This run uses the IHP SG13G2 PDK with a modified .lib file. The gates' delay, capacitance and power values were changed, so the results differ from those of the original IHP SG13G2. The other PDK files (.lef, .gds, wire RC) are unchanged.

$ cat config.mk
export PLATFORM = ihp-sg13g2
export DESIGN_NAME = register_file
export DESIGN_NICKNAME = d
export VERILOG_FILES = /design/src/rtl/register_file_pkg.sv /design/src/rtl/register_file_read_port.sv /design/src/rtl/register_file.sv
export SDC_FILE = /design/constraint.sdc
export NUM_CORES = 2
export LEC_CHECK = 0
export BUFFER_PORTS_ARGS = -buffer_cell sg13g2_buf_4
export CORE_UTILIZATION = 60
export CTS_CLUSTER_DIAMETER = 120
export DETAILED_ROUTE_END_ITERATION = 6
export LIB_FILES = /design/modified/sg13g2_stdcell_typ_1p20V_25C.lib
export PLACE_DENSITY = 0.8
export SLEW_MARGIN = 20
export SYNTH_ARGS = -nofsm -noshare
export SYNTH_HDL_FRONTEND = slang
export SYNTH_HIERARCHICAL = 1
export SYNTH_SLANG_ARGS = --single-unit
$ cat constraint.sdc
create_clock -name clock -period 2.8 [get_ports clock]
set_clock_uncertainty 0.15 [all_clocks]
set_input_delay 0.14 -clock clock [delete_from_list [all_inputs] [get_ports clock]]
set_output_delay 0.14 -clock clock [all_outputs]
set_load 0.02 [all_outputs]
$ cat src/rtl/register_file_pkg.sv
// register_file_pkg: shared widths, zero constants and word/address types for the register file
package register_file_pkg;
  localparam int DATA_WIDTH = 32;
  localparam int ADDRESS_WIDTH = 5;
  localparam int REGISTER_COUNT = 2 ** ADDRESS_WIDTH;
  typedef logic [ADDRESS_WIDTH-1:0] register_address_t;
  typedef logic [DATA_WIDTH-1:0] data_word_t;
  localparam register_address_t ZERO_REGISTER_ADDRESS = '0;
  localparam data_word_t ZERO_WORD = '0;
endpackage

$ cat src/rtl/register_file_read_port.sv
// register_file_read_port: one read port (reset/enable/r0 gating, optional REGISTER_FILE_BYPASS_EN write-through, stored word)
module register_file_read_port
  import register_file_pkg::*;
#(
  parameter int DATA_WIDTH = register_file_pkg::DATA_WIDTH,
  parameter int ADDRESS_WIDTH = register_file_pkg::ADDRESS_WIDTH,
  parameter int REGISTER_COUNT = register_file_pkg::REGISTER_COUNT
) (
  input  logic                                       reset,
  input  logic [REGISTER_COUNT-1:0][DATA_WIDTH-1:0]  registers,
  input  logic                                       write_enable,
  input  logic [ADDRESS_WIDTH-1:0]                   write_address,
  input  logic [DATA_WIDTH-1:0]                      write_data,
  input  logic                                       read_enable,
  input  logic [ADDRESS_WIDTH-1:0]                   read_address,
  output logic [DATA_WIDTH-1:0]                      read_data
);
  logic bypass_hit;
`ifdef REGISTER_FILE_BYPASS_EN
  assign bypass_hit = write_enable && write_address == read_address;
`else
  assign bypass_hit = 1'b0 & write_enable & (write_address == read_address);
`endif
  always_comb read_data = !reset || !read_enable || read_address == ZERO_REGISTER_ADDRESS ? ZERO_WORD
                        : bypass_hit ? write_data : registers[read_address];
endmodule

$ cat src/rtl/register_file.sv
// register_file: 2R1W GPR file, r0 hardwired 0, async active-low reset; ports clock/reset, wb write triple, two id read ports; REGISTER_FILE_BYPASS_EN enables write-through
module register_file
  import register_file_pkg::*;
#(
  parameter int DATA_WIDTH = register_file_pkg::DATA_WIDTH,
  parameter int ADDRESS_WIDTH = register_file_pkg::ADDRESS_WIDTH,
  parameter int REGISTER_COUNT = register_file_pkg::REGISTER_COUNT
) (
  input  logic                     clock,
  input  logic                     reset,
  input  logic                     wb_register_write_enable,
  input  logic [ADDRESS_WIDTH-1:0] wb_register_write_address,
  input  logic [DATA_WIDTH-1:0]    wb_register_write_data,
  input  logic                     id_register_read_enable_1,
  input  logic [ADDRESS_WIDTH-1:0] id_register_read_address_1,
  output logic [DATA_WIDTH-1:0]    id_register_read_data_1,
  input  logic                     id_register_read_enable_2,
  input  logic [ADDRESS_WIDTH-1:0] id_register_read_address_2,
  output logic [DATA_WIDTH-1:0]    id_register_read_data_2
);
  logic [REGISTER_COUNT-1:0][DATA_WIDTH-1:0] registers;
  always_ff @(posedge clock or negedge reset)
    if (!reset) registers <= '0;
    else if (wb_register_write_enable && wb_register_write_address != ZERO_REGISTER_ADDRESS)
      registers[wb_register_write_address] <= wb_register_write_data;
  register_file_read_port #(.DATA_WIDTH(DATA_WIDTH), .ADDRESS_WIDTH(ADDRESS_WIDTH), .REGISTER_COUNT(REGISTER_COUNT)) port_1 (
    .reset(reset),
    .registers(registers),
    .write_enable(wb_register_write_enable),
    .write_address(wb_register_write_address),
    .write_data(wb_register_write_data),
    .read_enable(id_register_read_enable_1),
    .read_address(id_register_read_address_1),
    .read_data(id_register_read_data_1)
  );
  register_file_read_port #(.DATA_WIDTH(DATA_WIDTH), .ADDRESS_WIDTH(ADDRESS_WIDTH), .REGISTER_COUNT(REGISTER_COUNT)) port_2 (
    .reset(reset),
    .registers(registers),
    .write_enable(wb_register_write_enable),
    .write_address(wb_register_write_address),
    .write_data(wb_register_write_data),
    .read_enable(id_register_read_enable_2),
    .read_address(id_register_read_address_2),
    .read_data(id_register_read_data_2)
  );
endmodule
$ cat ihp-sg13g2_excerpts/config.mk
# Some lines of ihp-sg13g2/config.mk
# The design's config.mk overrides what is set with ?=.
export DONT_USE_CELLS += \
sg13g2_lgcp_1 \
sg13g2_sighold \
sg13g2_slgcp_1 \
sg13g2_dfrbp_2
export MIN_ROUTING_LAYER    ?= Metal2
export MAX_ROUTING_LAYER    ?= Metal5
$ cat ihp-sg13g2_excerpts/tech.lef
# Some lines of ihp-sg13g2/lef/sg13g2_tech.lef
LAYER Metal2
  TYPE ROUTING ;
  DIRECTION VERTICAL ;
  PITCH 0.48 ;
  WIDTH 0.20 ;
END Metal2
LAYER Metal3
  TYPE ROUTING ;
  DIRECTION HORIZONTAL ;
  PITCH 0.42 ;
  WIDTH 0.20 ;
END Metal3
LAYER Metal4
  TYPE ROUTING ;
  DIRECTION VERTICAL ;
  PITCH 0.48 ;
  WIDTH 0.20 ;
END Metal4
LAYER Metal5
  TYPE ROUTING ;
  DIRECTION HORIZONTAL ;
  PITCH 0.42 ;
  WIDTH 0.20 ;
END Metal5
# Some lines of ihp-sg13g2/lef/sg13g2_stdcell.lef
SITE CoreSite
  CLASS CORE ;
  SIZE 0.48 BY 3.78 ;
END CoreSite
$ cat ihp-sg13g2_excerpts/setRC.tcl
# Some lines of ihp-sg13g2/setRC.tcl
# kohm/um and pF/um, for estimates until the routed wires are extracted.
set_layer_rc -layer Metal2 -resistance 2.53519E-03 -capacitance 1.69121E-04
set_layer_rc -layer Metal3 -resistance 1.54329E-03 -capacitance 1.82832E-04
set_layer_rc -layer Metal4 -resistance 6.31424E-04 -capacitance 1.66454E-04
set_layer_rc -layer Metal5 -resistance 6.84051E-04 -capacitance 8.57431E-05
set_wire_rc -signal -resistance 2.07259E-03 -capacitance 1.73072E-04
set_wire_rc -clock -resistance 2.48603E-03 -capacitance 1.44812E-04
$ cat ihp-sg13g2_excerpts/modified/cells.lib
/* modified .lib (not the original values) */
/* Excerpt of the modified library that the flow read. Cells: for some kinds of gate, the type with
   the most instances after synthesis. Some cells of the worst setup path after layout are included.
   Delay tables are given for some arcs of that path, cut to the rows and columns near its slews and
   loads. Where several tables fit an arc's edges, the slowest sets its delay; tables that set no
   delay on this path are left out. Further tables are examples, with their first few index points
   only. Everything else is left out. */
/* /design/modified/sg13g2_stdcell_typ_1p20V_25C.lib (modified) */
library (sg13g2_stdcell_typ_1p20V_25C) {
  delay_model : table_lookup;
  capacitive_load_unit (1,pf);
  leakage_power_unit : "1pW";
  time_unit : "1ns";
  voltage_unit : "1V";
  input_threshold_pct_fall : 50;
  input_threshold_pct_rise : 50;
  nom_voltage : 1.2;
  output_threshold_pct_fall : 50;
  output_threshold_pct_rise : 50;
  slew_lower_threshold_pct_fall : 20;
  slew_lower_threshold_pct_rise : 20;
  slew_upper_threshold_pct_fall : 80;
  slew_upper_threshold_pct_rise : 80;
  power_lut_template (POWER_7x7ds1) {
    variable_1 : input_transition_time;
    variable_2 : total_output_net_capacitance;
  }
  lu_table_template (TIMING_DELAY_7x7ds1) {
    variable_1 : input_net_transition;
    variable_2 : total_output_net_capacitance;
  }
  power_lut_template (passive_POWER_7x1ds1) {
    variable_1 : input_transition_time;
  }
  cell (sg13g2_a221oi_1) {
    area : 14.5152;
    pin (Y) {
      direction : "output";
      function : "!((A1*A2)+(B1*B2)+C1)";
      timing () {
        related_pin : "C1";
        timing_sense : negative_unate;
        timing_type : combinational;
        when : "(!A1 * !A2 * B1 * !B2)";
        cell_rise (TIMING_DELAY_7x7ds1) {
          index_1 ("0.0186, 0.0966, 0.174");
          index_2 ("0.001, 0.0234");
          values ( \
            "0.0760442, 0.284856", \
            "0.111542, 0.325225", \
            "0.136615, 0.365309" \
          );
        }
      }
    }
    pin (A1) {
      direction : "input";
      capacitance : 0.00450916;
    }
    pin (A2) {
      direction : "input";
      capacitance : 0.00456375;
    }
    pin (B1) {
      direction : "input";
      capacitance : 0.00444529;
    }
    pin (B2) {
      direction : "input";
      capacitance : 0.0045913;
    }
    pin (C1) {
      direction : "input";
      capacitance : 0.00434097;
    }
  }
  cell (sg13g2_a22oi_1) {
    area : 10.8486;
    cell_leakage_power : 68.0439;
    pin (Y) {
      direction : "output";
      function : "!((A1*A2)+(B1*B2))";
    }
    pin (A1) {
      direction : "input";
      capacitance : 0.00471749;
    }
    pin (A2) {
      direction : "input";
      capacitance : 0.00470545;
    }
    pin (B1) {
      direction : "input";
      capacitance : 0.00461756;
    }
    pin (B2) {
      direction : "input";
      capacitance : 0.00458339;
    }
  }
  cell (sg13g2_and2_1) {
    area : 9.072;
    cell_leakage_power : 121.097;
    pin (X) {
      direction : "output";
      function : "(A*B)";
      timing () {
        related_pin : "B";
        timing_sense : positive_unate;
        timing_type : combinational;
        cell_rise (TIMING_DELAY_7x7ds1) {
          index_1 ("0.174, 0.3294");
          index_2 ("0.001, 0.0234, 0.039");
          values ( \
            "0.124089, 0.195627, 0.239767", \
            "0.154797, 0.228884, 0.272945" \
          );
        }
      }
    }
    pin (A) {
      direction : "input";
      capacitance : 0.00284767;
    }
    pin (B) {
      direction : "input";
      capacitance : 0.00284045;
    }
  }
  cell (sg13g2_buf_2) {
    area : 9.072;
    pin (X) {
      direction : "output";
      function : "A";
      timing () {
        related_pin : "A";
        timing_sense : positive_unate;
        timing_type : combinational;
        cell_fall (TIMING_DELAY_7x7ds1) {
          index_1 ("0.174, 0.3294, 0.6408");
          index_2 ("0.078, 0.1296");
          values ( \
            "0.179239, 0.225761", \
            "0.210304, 0.256773", \
            "0.255027, 0.300957" \
          );
        }
      }
    }
    pin (A) {
      direction : "input";
      capacitance : 0.00314311;
    }
  }
  cell (sg13g2_buf_4) {
    area : 14.5152;
    cell_leakage_power : 280.004;
    pin (X) {
      direction : "output";
      function : "A";
      timing () {
        related_pin : "A";
        timing_sense : positive_unate;
        timing_type : combinational;
        cell_rise (TIMING_DELAY_7x7ds1) {
          index_1 ("0.0186, 0.0966");
          index_2 ("0.001, 0.0936, 0.156");
          values ( \
            "0.0573988, 0.118642, 0.1543", \
            "0.0911752, 0.153377, 0.188849" \
          );
        }
      }
    }
    pin (A) {
      direction : "input";
      capacitance : 0.00444258;
    }
  }
  cell (sg13g2_dfrbpq_1) {
    area : 48.9888;
    cell_leakage_power : 296.099;
    pin (Q) {
      direction : "output";
      function : "IQ";
      timing () {
        related_pin : "CLK";
        timing_sense : non_unate;
        timing_type : rising_edge;
        cell_rise (TIMING_DELAY_7x7ds1) {
          index_1 ("0.0186, 0.0966, 0.174");
          index_2 ("0.001, 0.0234");
          values ( \
            "0.142244, 0.201616", \
            "0.176434, 0.236329", \
            "0.199792, 0.259578" \
          );
        }
      }
    }
    pin (CLK) {
      direction : "input";
      capacitance : 0.00282507;
      internal_power () {
        rise_power (passive_POWER_7x1ds1) {
          index_1 ("0.0186, 0.0966");
          values ( \
            "0.0170121, 0.0164172" \
          );
        }
      }
    }
    pin (D) {
      direction : "input";
      capacitance : 0.00144801;
    }
    pin (RESET_B) {
      direction : "input";
      capacitance : 0.00518839;
    }
    ff (IQ,IQN) {
      clear : "RESET_B'";
      clocked_on : "CLK";
      next_state : "D";
    }
  }
  cell (sg13g2_dlygate4sd3_1) {
    area : 16.3296;
    pin (X) {
      direction : "output";
      function : "A";
      timing () {
        related_pin : "A";
        timing_sense : positive_unate;
        timing_type : combinational;
        cell_rise (TIMING_DELAY_7x7ds1) {
          index_1 ("0.0186, 0.0966");
          index_2 ("0.001, 0.0234, 0.039");
          values ( \
            "0.279491, 0.342594, 0.378916", \
            "0.312392, 0.375525, 0.411782" \
          );
        }
      }
    }
    pin (A) {
      direction : "input";
      capacitance : 0.0018021;
    }
  }
  cell (sg13g2_inv_4) {
    area : 10.8864;
    cell_leakage_power : 191.436;
    pin (Y) {
      direction : "output";
      function : "!(A)";
      timing () {
        related_pin : "A";
        timing_sense : negative_unate;
        timing_type : combinational;
        cell_rise (TIMING_DELAY_7x7ds1) {
          index_1 ("0.0186, 0.0966");
          index_2 ("0.001, 0.0936");
          values ( \
            "0.0203862, 0.10298", \
            "0.0379005, 0.154725" \
          );
        }
      }
    }
    pin (A) {
      direction : "input";
      capacitance : 0.0126798;
    }
  }
  cell (sg13g2_mux2_1) {
    area : 18.144;
    cell_leakage_power : 108.389;
    pin (X) {
      direction : "output";
      function : "(!S*A0)+(S*A1)";
      timing () {
        related_pin : "A0";
        timing_sense : positive_unate;
        timing_type : combinational;
        cell_rise (TIMING_DELAY_7x7ds1) {
          index_1 ("0.0186, 0.0966");
          index_2 ("0.001, 0.0234");
          values ( \
            "0.0614324, 0.116346", \
            "0.0890472, 0.144219" \
          );
        }
      }
      internal_power () {
        related_pin : "S";
        rise_power (POWER_7x7ds1) {
          index_1 ("0.0186, 0.0966");
          index_2 ("0.001, 0.0234");
          values ( \
            "0.0108921, 0.0113488", \
            "0.0107825, 0.0112161" \
          );
        }
      }
    }
    pin (A0) {
      direction : "input";
      capacitance : 0.00314202;
    }
    pin (A1) {
      direction : "input";
      capacitance : 0.00325961;
    }
    pin (S) {
      direction : "input";
      capacitance : 0.00570685;
    }
  }
  cell (sg13g2_nand2_1) {
    area : 7.2576;
    pin (Y) {
      direction : "output";
      function : "!(A*B)";
      timing () {
        related_pin : "A";
        timing_sense : negative_unate;
        timing_type : combinational;
        cell_fall (TIMING_DELAY_7x7ds1) {
          index_1 ("0.0186, 0.0966");
          index_2 ("0.0234, 0.039, 0.0648");
          values ( \
            "0.145246, 0.219823, 0.342962", \
            "0.193751, 0.269307, 0.392633" \
          );
        }
      }
    }
    pin (A) {
      direction : "input";
      capacitance : 0.00320338;
    }
    pin (B) {
      direction : "input";
      capacitance : 0.00330571;
    }
  }
  cell (sg13g2_nand2b_1) {
    area : 9.072;
    cell_leakage_power : 65.5952;
    pin (Y) {
      direction : "output";
      function : "!(!A_N*B)";
    }
    pin (A_N) {
      direction : "input";
      capacitance : 0.00248882;
    }
    pin (B) {
      direction : "input";
      capacitance : 0.00335816;
    }
  }
  cell (sg13g2_nand2b_2) {
    area : 14.5152;
    pin (Y) {
      direction : "output";
      function : "!(!A_N*B)";
      timing () {
        related_pin : "A_N";
        timing_sense : positive_unate;
        timing_type : combinational;
        cell_fall (TIMING_DELAY_7x7ds1) {
          index_1 ("0.0966, 0.174, 0.3294");
          index_2 ("0.0468, 0.078, 0.1296, 0.216");
          values ( \
            "0.265158, 0.343346, 0.472165, 0.687438", \
            "0.297257, 0.375473, 0.504366, 0.719861", \
            "0.345405, 0.423705, 0.552646, 0.768016" \
          );
        }
      }
    }
    pin (A_N) {
      direction : "input";
      capacitance : 0.00244164;
    }
    pin (B) {
      direction : "input";
      capacitance : 0.00623338;
    }
  }
  cell (sg13g2_nor2_1) {
    area : 7.2576;
    cell_leakage_power : 38.1448;
    pin (Y) {
      direction : "output";
      function : "!(A+B)";
      timing () {
        related_pin : "A";
        timing_sense : negative_unate;
        timing_type : combinational;
        cell_rise (TIMING_DELAY_7x7ds1) {
          index_1 ("0.0186, 0.0966, 0.174");
          index_2 ("0.001, 0.0234");
          values ( \
            "0.0335583, 0.138334", \
            "0.0524885, 0.163232", \
            "0.0627744, 0.184957" \
          );
        }
      }
    }
    pin (A) {
      direction : "input";
      capacitance : 0.00453061;
    }
    pin (B) {
      direction : "input";
      capacitance : 0.0043494;
    }
  }
  cell (sg13g2_o21ai_1) {
    area : 9.072;
    cell_leakage_power : 121.574;
    pin (Y) {
      direction : "output";
      function : "!((A1+A2)*B1)";
      timing () {
        related_pin : "A1";
        timing_sense : negative_unate;
        timing_type : combinational;
        cell_rise (TIMING_DELAY_7x7ds1) {
          index_1 ("0.0186, 0.0966");
          index_2 ("0.001, 0.0234");
          values ( \
            "0.0721888, 0.241517", \
            "0.102976, 0.276515" \
          );
        }
      }
      internal_power () {
        related_pin : "B1";
        rise_power (POWER_7x7ds1) {
          index_1 ("0.0186, 0.0966, 0.174");
          index_2 ("0.001, 0.0234, 0.039");
          values ( \
            "0.00198506, 0.00258703, 0.00257809", \
            "0.00180529, 0.00231037, 0.00235605", \
            "0.00197909, 0.00214082, 0.00230064" \
          );
        }
      }
    }
    pin (A1) {
      direction : "input";
      capacitance : 0.00441673;
    }
    pin (A2) {
      direction : "input";
      capacitance : 0.00437619;
    }
    pin (B1) {
      direction : "input";
      capacitance : 0.00420462;
    }
  }
  cell (sg13g2_or3_1) {
    area : 12.7008;
    cell_leakage_power : 63.4;
    pin (X) {
      direction : "output";
      function : "(A+B+C)";
      timing () {
        related_pin : "A";
        timing_sense : positive_unate;
        timing_type : combinational;
        cell_rise (TIMING_DELAY_7x7ds1) {
          index_1 ("0.0186, 0.0966, 0.174");
          index_2 ("0.001, 0.0234");
          values ( \
            "0.0761766, 0.155992", \
            "0.124422, 0.204703", \
            "0.157222, 0.238792" \
          );
        }
      }
    }
    pin (A) {
      direction : "input";
      capacitance : 0.00389135;
    }
    pin (B) {
      direction : "input";
      capacitance : 0.00379145;
    }
    pin (C) {
      direction : "input";
      capacitance : 0.00360462;
    }
  }
  cell (sg13g2_tielo) {
    area : 7.2576;
    cell_leakage_power : 28.3455;
    pin (L_LO) {
      direction : "output";
      function : "0";
    }
  }
}
(results with the modified .lib)
---- Yosys cells after proc, flatten, opt, wreduce, memory -nomap -nowiden ----
Index checks and enable logic that the tools add are counted.
Widths: inputs -> output; s select.
cells by class
  magnitude comparators ................... 4
  mux-type cells .......................... 9
  reduce and logical (&&, ||, !) cells .... 12
operator list
  operator            number
  $bwmux 1024         1
  $bmux 32 s5         2
  $demux 32 s5        1
  $mux 32             5
  $lt 5x6->1 const B  3
  $logic_not 5->1     2
  $ge 5x1->1 const B  1
  $reduce_bool 5->1   1
  $logic_or 1x1->1    4
  $logic_not 1->1     3
  $logic_and 1x1->1   2
storage, ports and cells
  register bits ........................... 1024
  output and inout bits ................... 64

---- Logic depth before layout (Yosys ltp) ----
  depth in word-level cells ............... 5
  mapped depth ............................ 9

---- By module ----
Netlist, hierarchy kept.
by module, submodules not included
  module                   instances  cells an instance  area each (µm²)
  register_file            1          2297               71173.5
  register_file_read_port  2          1102               16626.2

---- Worst setup path before layout ----
OpenSTA, ideal clock, no wires.
  path kind ............................... input -> output
  start point ............................. input id_register_read_address_1[2]
  end point ............................... output id_register_read_data_1[16]
  arrival ................................. 1.054 ns
  required time ........................... 2.510 ns
  path slack .............................. 1.456 ns
  stages on the path ...................... 8
  cells stage by stage .................... buf_16 -> buf_16 -> buf_8 -> buf_8 -> buf_8 -> mux4_1 -> o21ai_1 -> a221oi_1
between the ends
  longest elaborated chain between the ends .. 3
RTL lines
  item                                                                      line                                                          text
  start: declaration                                                        register_file.sv:15                                           input logic [ADDRESS_WIDTH-1:0] id_register_read_address_1,
  $bmux 32 s5 / $logic_not 5->1 (equally long branches)                     register_file_read_port.sv:25, register_file_read_port.sv:24
  $mux 32 (not written as such) / $logic_or 1x1->1 (equally long branches)  register_file_read_port.sv:25, register_file_read_port.sv:24
  $mux 32 *                                                                 register_file_read_port.sv:24                                 always_comb read_data = !reset || !read_enable || read_address == ZERO_REGISTER_ADDRESS ? ZERO_WORD
  end: declaration                                                          register_file.sv:16                                           output logic [DATA_WIDTH-1:0] id_register_read_data_1,
Mark *: on every way between the ends. The rest lies on a longest branch, timed or not. The select of a mux whose other input is x is not followed.

---- Final worst setup path ----
  start point ............................. input reset
  end point ............................... output id_register_read_data_2[26]
between the ends
  longest elaborated chain between the ends .. 4
RTL lines
  item                           line                           text
  start: declaration             register_file.sv:10            input logic reset,
  $logic_not 1->1                register_file_read_port.sv:24
  $logic_or 1x1->1 (2 in a row)  register_file_read_port.sv:24
  $mux 32                        register_file_read_port.sv:24
  end: declaration               register_file.sv:19            output logic [DATA_WIDTH-1:0] id_register_read_data_2
No other way between the ends.

---- The excerpt's cells in the synthesized netlist ----
cells by type
  library cell      number  area (µm²)
  mux2_1            1254    22752.6
  dfrbpq_1          992     48596.9
  o21ai_1           388     3519.9
  nand2b_1          363     3293.1
  a22oi_1           148     1605.6
  buf_4             142     2061.2
  a221oi_1          102     1480.6
  nor2_1            98      711.2
  buf_2             70      635.0
  and2_1            44      399.2
  nand2_1           41      297.6
  nand2b_2          4       58.1
  or3_1             2       25.4
  inv_4             2       21.8
  tielo             1       7.3
  other types (21)  850     18960.5
  total             4501    104425.8

---- Worst setup path after layout, arc by arc ----
Extracted parasitics: loads include the wires, and delays are computed at the effective capacitance, not at the whole load.
launch
  path kind ............................... input -> output
  arrival at the input port ............... 0.1400 ns
arcs
  library cell   pins      edges         wire delay to the input (ns)  input transition (ns)  load (pF)  arc delay (ns)
  dlygate4sd3_1  A -> X    rise -> rise  0.0000                        0.0001                 0.0073     0.2893
  buf_4          A -> X    rise -> rise  0.0001                        0.0401                 0.0429     0.0929
  buf_4          A -> X    rise -> rise  0.0035                        0.0477                 0.0697     0.1146
  nand2_1        A -> Y    rise -> fall  0.0026                        0.0683                 0.0271     0.1937
  nand2b_2       A_N -> Y  fall -> fall  0.0002                        0.1898                 0.0788     0.3815
  buf_2          A -> X    fall -> fall  0.0007                        0.2821                 0.0900     0.2076
  a221oi_1       C1 -> Y   fall -> rise  0.0061                        0.1207                 0.0107     0.2142
  and2_1         B -> X    rise -> rise  0.0002                        0.2487                 0.0194     0.1985
  buf_4          A -> X    rise -> rise  0.0006                        0.0928                 0.0233     0.1044
at the end point
  arrival ................................. 1.9510 ns
  required time ........................... 2.5100 ns
  path slack .............................. 0.5590 ns

(results with the modified .lib)
==> results.md <==
* Count of max-cap constraint violations at 0
* Cell area after synthesis at 104000 um^2
* Library cell occupying the most area in the post-synthesis netlist: dfrbpq_1
* Detail Route Antenna Nets at 0
* Num Clock Sinks at 992
* Total negative setup slack at 0 ns
* Syn Inst Count at 4501
* CP required at 2.51 ns
* Seq/Total Area, Yosys at 46.5%
* Number of pins exceeding their max-slew limit in the final report at 0
* Number of synthesized register bits at 992
* CP max FO at 8
* Startpoint class of the critical path: input pin
* Insertion delay to the later sink of the worst-skew pair at 0.34 ns
* HP Class: input pin to register
* Worst Hold Path Cells at 4
* Wire per inst at 45.7 um
* Top Ports at 116
* Post-route worst hold slack at 0.121 ns
* Fraction of the cycle the final worst path needs at 80.0%
* Count of filler cells inserted in the layout at 7309
* Measured slew at the worst slew-check pin at 1.33 ns
* Largest registers in the final layout: registers x992
* Commonest cells after routing, fill and taps aside: mux2_1, dfrbpq_1, buf_1, o21ai_1, nand2b_1
* Crit Path Class: input pin to output pin
* CTS root buf: buf_16
* Aggregate global routing overflow at 0
* Post-place instance area at 104000 um^2
* Number of flip-flops in the largest register at 992
* Peak Freq at 446 MHz
* Global-route usage over all layers at 14.7%
* Number of buffers added by the clock tree synthesis step at 173
* Top reg by flops: registers
* First-pass GRT wire length at 345000 um
* Die Y at 452 um
* Violated checks: max-fanout violations
* Max-fanout violation count at 1
* PortBufs at 115
* Post-CTS Setup Inserts at 0
* Hold_sp: wb_register_write_address[3]
* Vias at 41600
* Setup repair after global routing missed its margin: false
* N_taps at 0
* Most area-consuming cells after synthesis: dfrbpq_1, mux2_1, mux4_1, o21ai_1, nand2b_1
* Sum of routed wire length over all layers at 239000 um
* R2R cell count at 1
* Number of DRC violations after detailed routing at 0
* Count of nets after finishing at 5280
* Fraction of layout cells with a size suffix above 1 at 7.55%
* Number of DRC violations after detailed-routing iteration 0 at 3710
* Pin count of the biggest net entering global routing at 17
* Run status: finished with violations
* Pwr dens at 568 nW/um^2
* Leakage at 2470 nW
* Floorplan core area at 172000 um^2
* Worst Hold Path EP: registers[287]
* Area of the die at 204000 um^2
* Worst voltage drop across the vdd grid at 12700 uV
* Die extent in x at 452 um
* H-tree levels at 5
* Total count of hold-check failures in the final report at 0
* Site Rows at 109
* Iteration count of the initial detailed-routing pass at 5
* Number of buffers on the longest clock path at 4
* Layout Cell Area excl Fill at 113000 um^2
* Sort of element at the end of the critical path: output pin
* Final instance count without filler cells at 5230
* TritonCTS clock tree: done
* Number of global-route vias before repair at 40800
* Via density at 7.95
* Global placer's final weighted congestion at 0.516
* R2R Setup Slk at 2.23 ns
* Layout overhead on the synthesized area at 7.77%
* Share of the synthesized area in the top cell type at 46.5%
* Clock period minus worst slack at 2.24 ns
* Clock-pin slew of the registers on the worst-case setup and hold paths at 0.02 ns
* Worst r2r dst: registers[445]
* Leading cell type in the layout, fill and taps excluded: mux2_1
* Number of placed instances with taps included at 5015
* Initial core utilization at 60.8%
* DP HPWL at 177000 um
* Combined flip-flop and latch cell area at 48600 um^2
* Source of the worst register-to-register timing path: registers[445]
* Yosys warning total at 5
* Slew margin rel. at 47.0%
* Multi-input gate area at 46600 um^2
* Syn_area_per_cell at 23.2 um^2
* Count of endpoints failing setup in the final report at 0
* Distinct cell type count after synthesis at 36
* Count of inserted antenna diode cells at 0
* Data arrival at the endpoint of the critical path at 1.95 ns
* Number of antenna violations at the first check in global routing at 2
area by class of cell:
| type | instances | share of cell area [%] |
|---|---|---|
| tie | 60 | 0.387 |
| multi-input combinational | 2967 | 41.4 |
| timing repair buffer | 1030 | 7.91 |
| clock buffer | 177 | 7.13 |
| inverter | 4 | 0.0290 |
| sequential | 992 | 43.2 |
cell usage after synthesis:
library cell  number
or3_1              2
inv_1              2
nand2_1           41
nor2_1            98
nand2b_1         363
nand2b_2           4
or2_1              2
nor3_1            18
nor2b_2            9
and2_1            44
or4_1              1
a21o_1            24
buf_16            52
buf_8            135
mux2_1          1254
nand3b_1           4
nor3_2             2
buf_2             70
nand4_1            7
nor2b_1            8
nand2_2            2
nor4_2             3
o21ai_1          388
buf_4            142
nand3_1           22
mux4_1           254
and4_1            10
a21oi_1          144
nor2_2             5
nor4_1             8
inv_4              2
a221oi_1         102
buf_1            138
dfrbpq_1         992
tielo              1
a22oi_1          148
worst max-delay path, stage by stage:
cell	delay (ns)
dlygate4sd3_1	0.29
buf_4	0.09
buf_4	0.11
nand2_1	0.19
nand2b_2	0.38
buf_2	0.21
a221oi_1	0.21
and2_1	0.20
buf_4	0.10
kinds of logic after synthesis:
logic type      Yosys count  synth area share [%]
mux                    1508                  31.1
compound gates          806                  7.87
flops                   992                  46.5
simple gates            653                  5.65
buf+inv                 541                  8.88
other cells               1               0.00695
per-layer routing:
layer   vias to the layer above  GRT usage [%]  wire length, um
Metal1                    19100              -                -
Metal2                    20300           34.0           112000
Metal3                     2129           24.9           112000
Metal4                       64          0.695            14800
Metal5                        -          0.160             1070
worst max-delay path by stage:
| stage | start | to | slack [ns] | cells after the start |
|---|---|---|---|---|
| after detailed placement | id_register_read_address_2[1] | id_register_read_data_2[16] | 0.64 | 8 |
| after global routing | reset | id_register_read_data_2[16] | 0.45 | 8 |
| final | reset | id_register_read_data_2[26] | 0.56 | 9 |
| after floorplan | id_register_read_address_1[2] | id_register_read_data_1[16] | 1.46 | 8 |
| after CTS | reset | id_register_read_data_1[16] | 0.53 | 8 |
| after global placement | wb_register_write_address[0] | registers[47] | 0.59 | 5 |
what timing repair did:
action / 4_1_cts / 5_1_grt
hold buffers: 38 / 0
resized for setup: 0 / 0
endpoints found under the hold margin: 546 / 0
metrics by stage:
stage	utilization [%]	setup WS [ns]	total power, mW
3_5_place_dp	60.5	0.635	43.4
4_1_cts	65.6	0.535	63.7
2_1_floorplan	-	1.46	42.0
6_report	65.6	0.559	64.0
3_3_place_gp	60.5	0.590	43.2
5_1_grt	65.6	0.450	65.0
report_power, final:
group / internal [mW] / switching, mW / total, mW
logic: 4.29 / 2.52 / 6.81
registers: 35.1 / 1.60 / 36.7
clock network: 15.6 / 4.85 / 20.4
total: 55.0 / 8.97 / 64.0
Power figures use the tool's default switching activity.
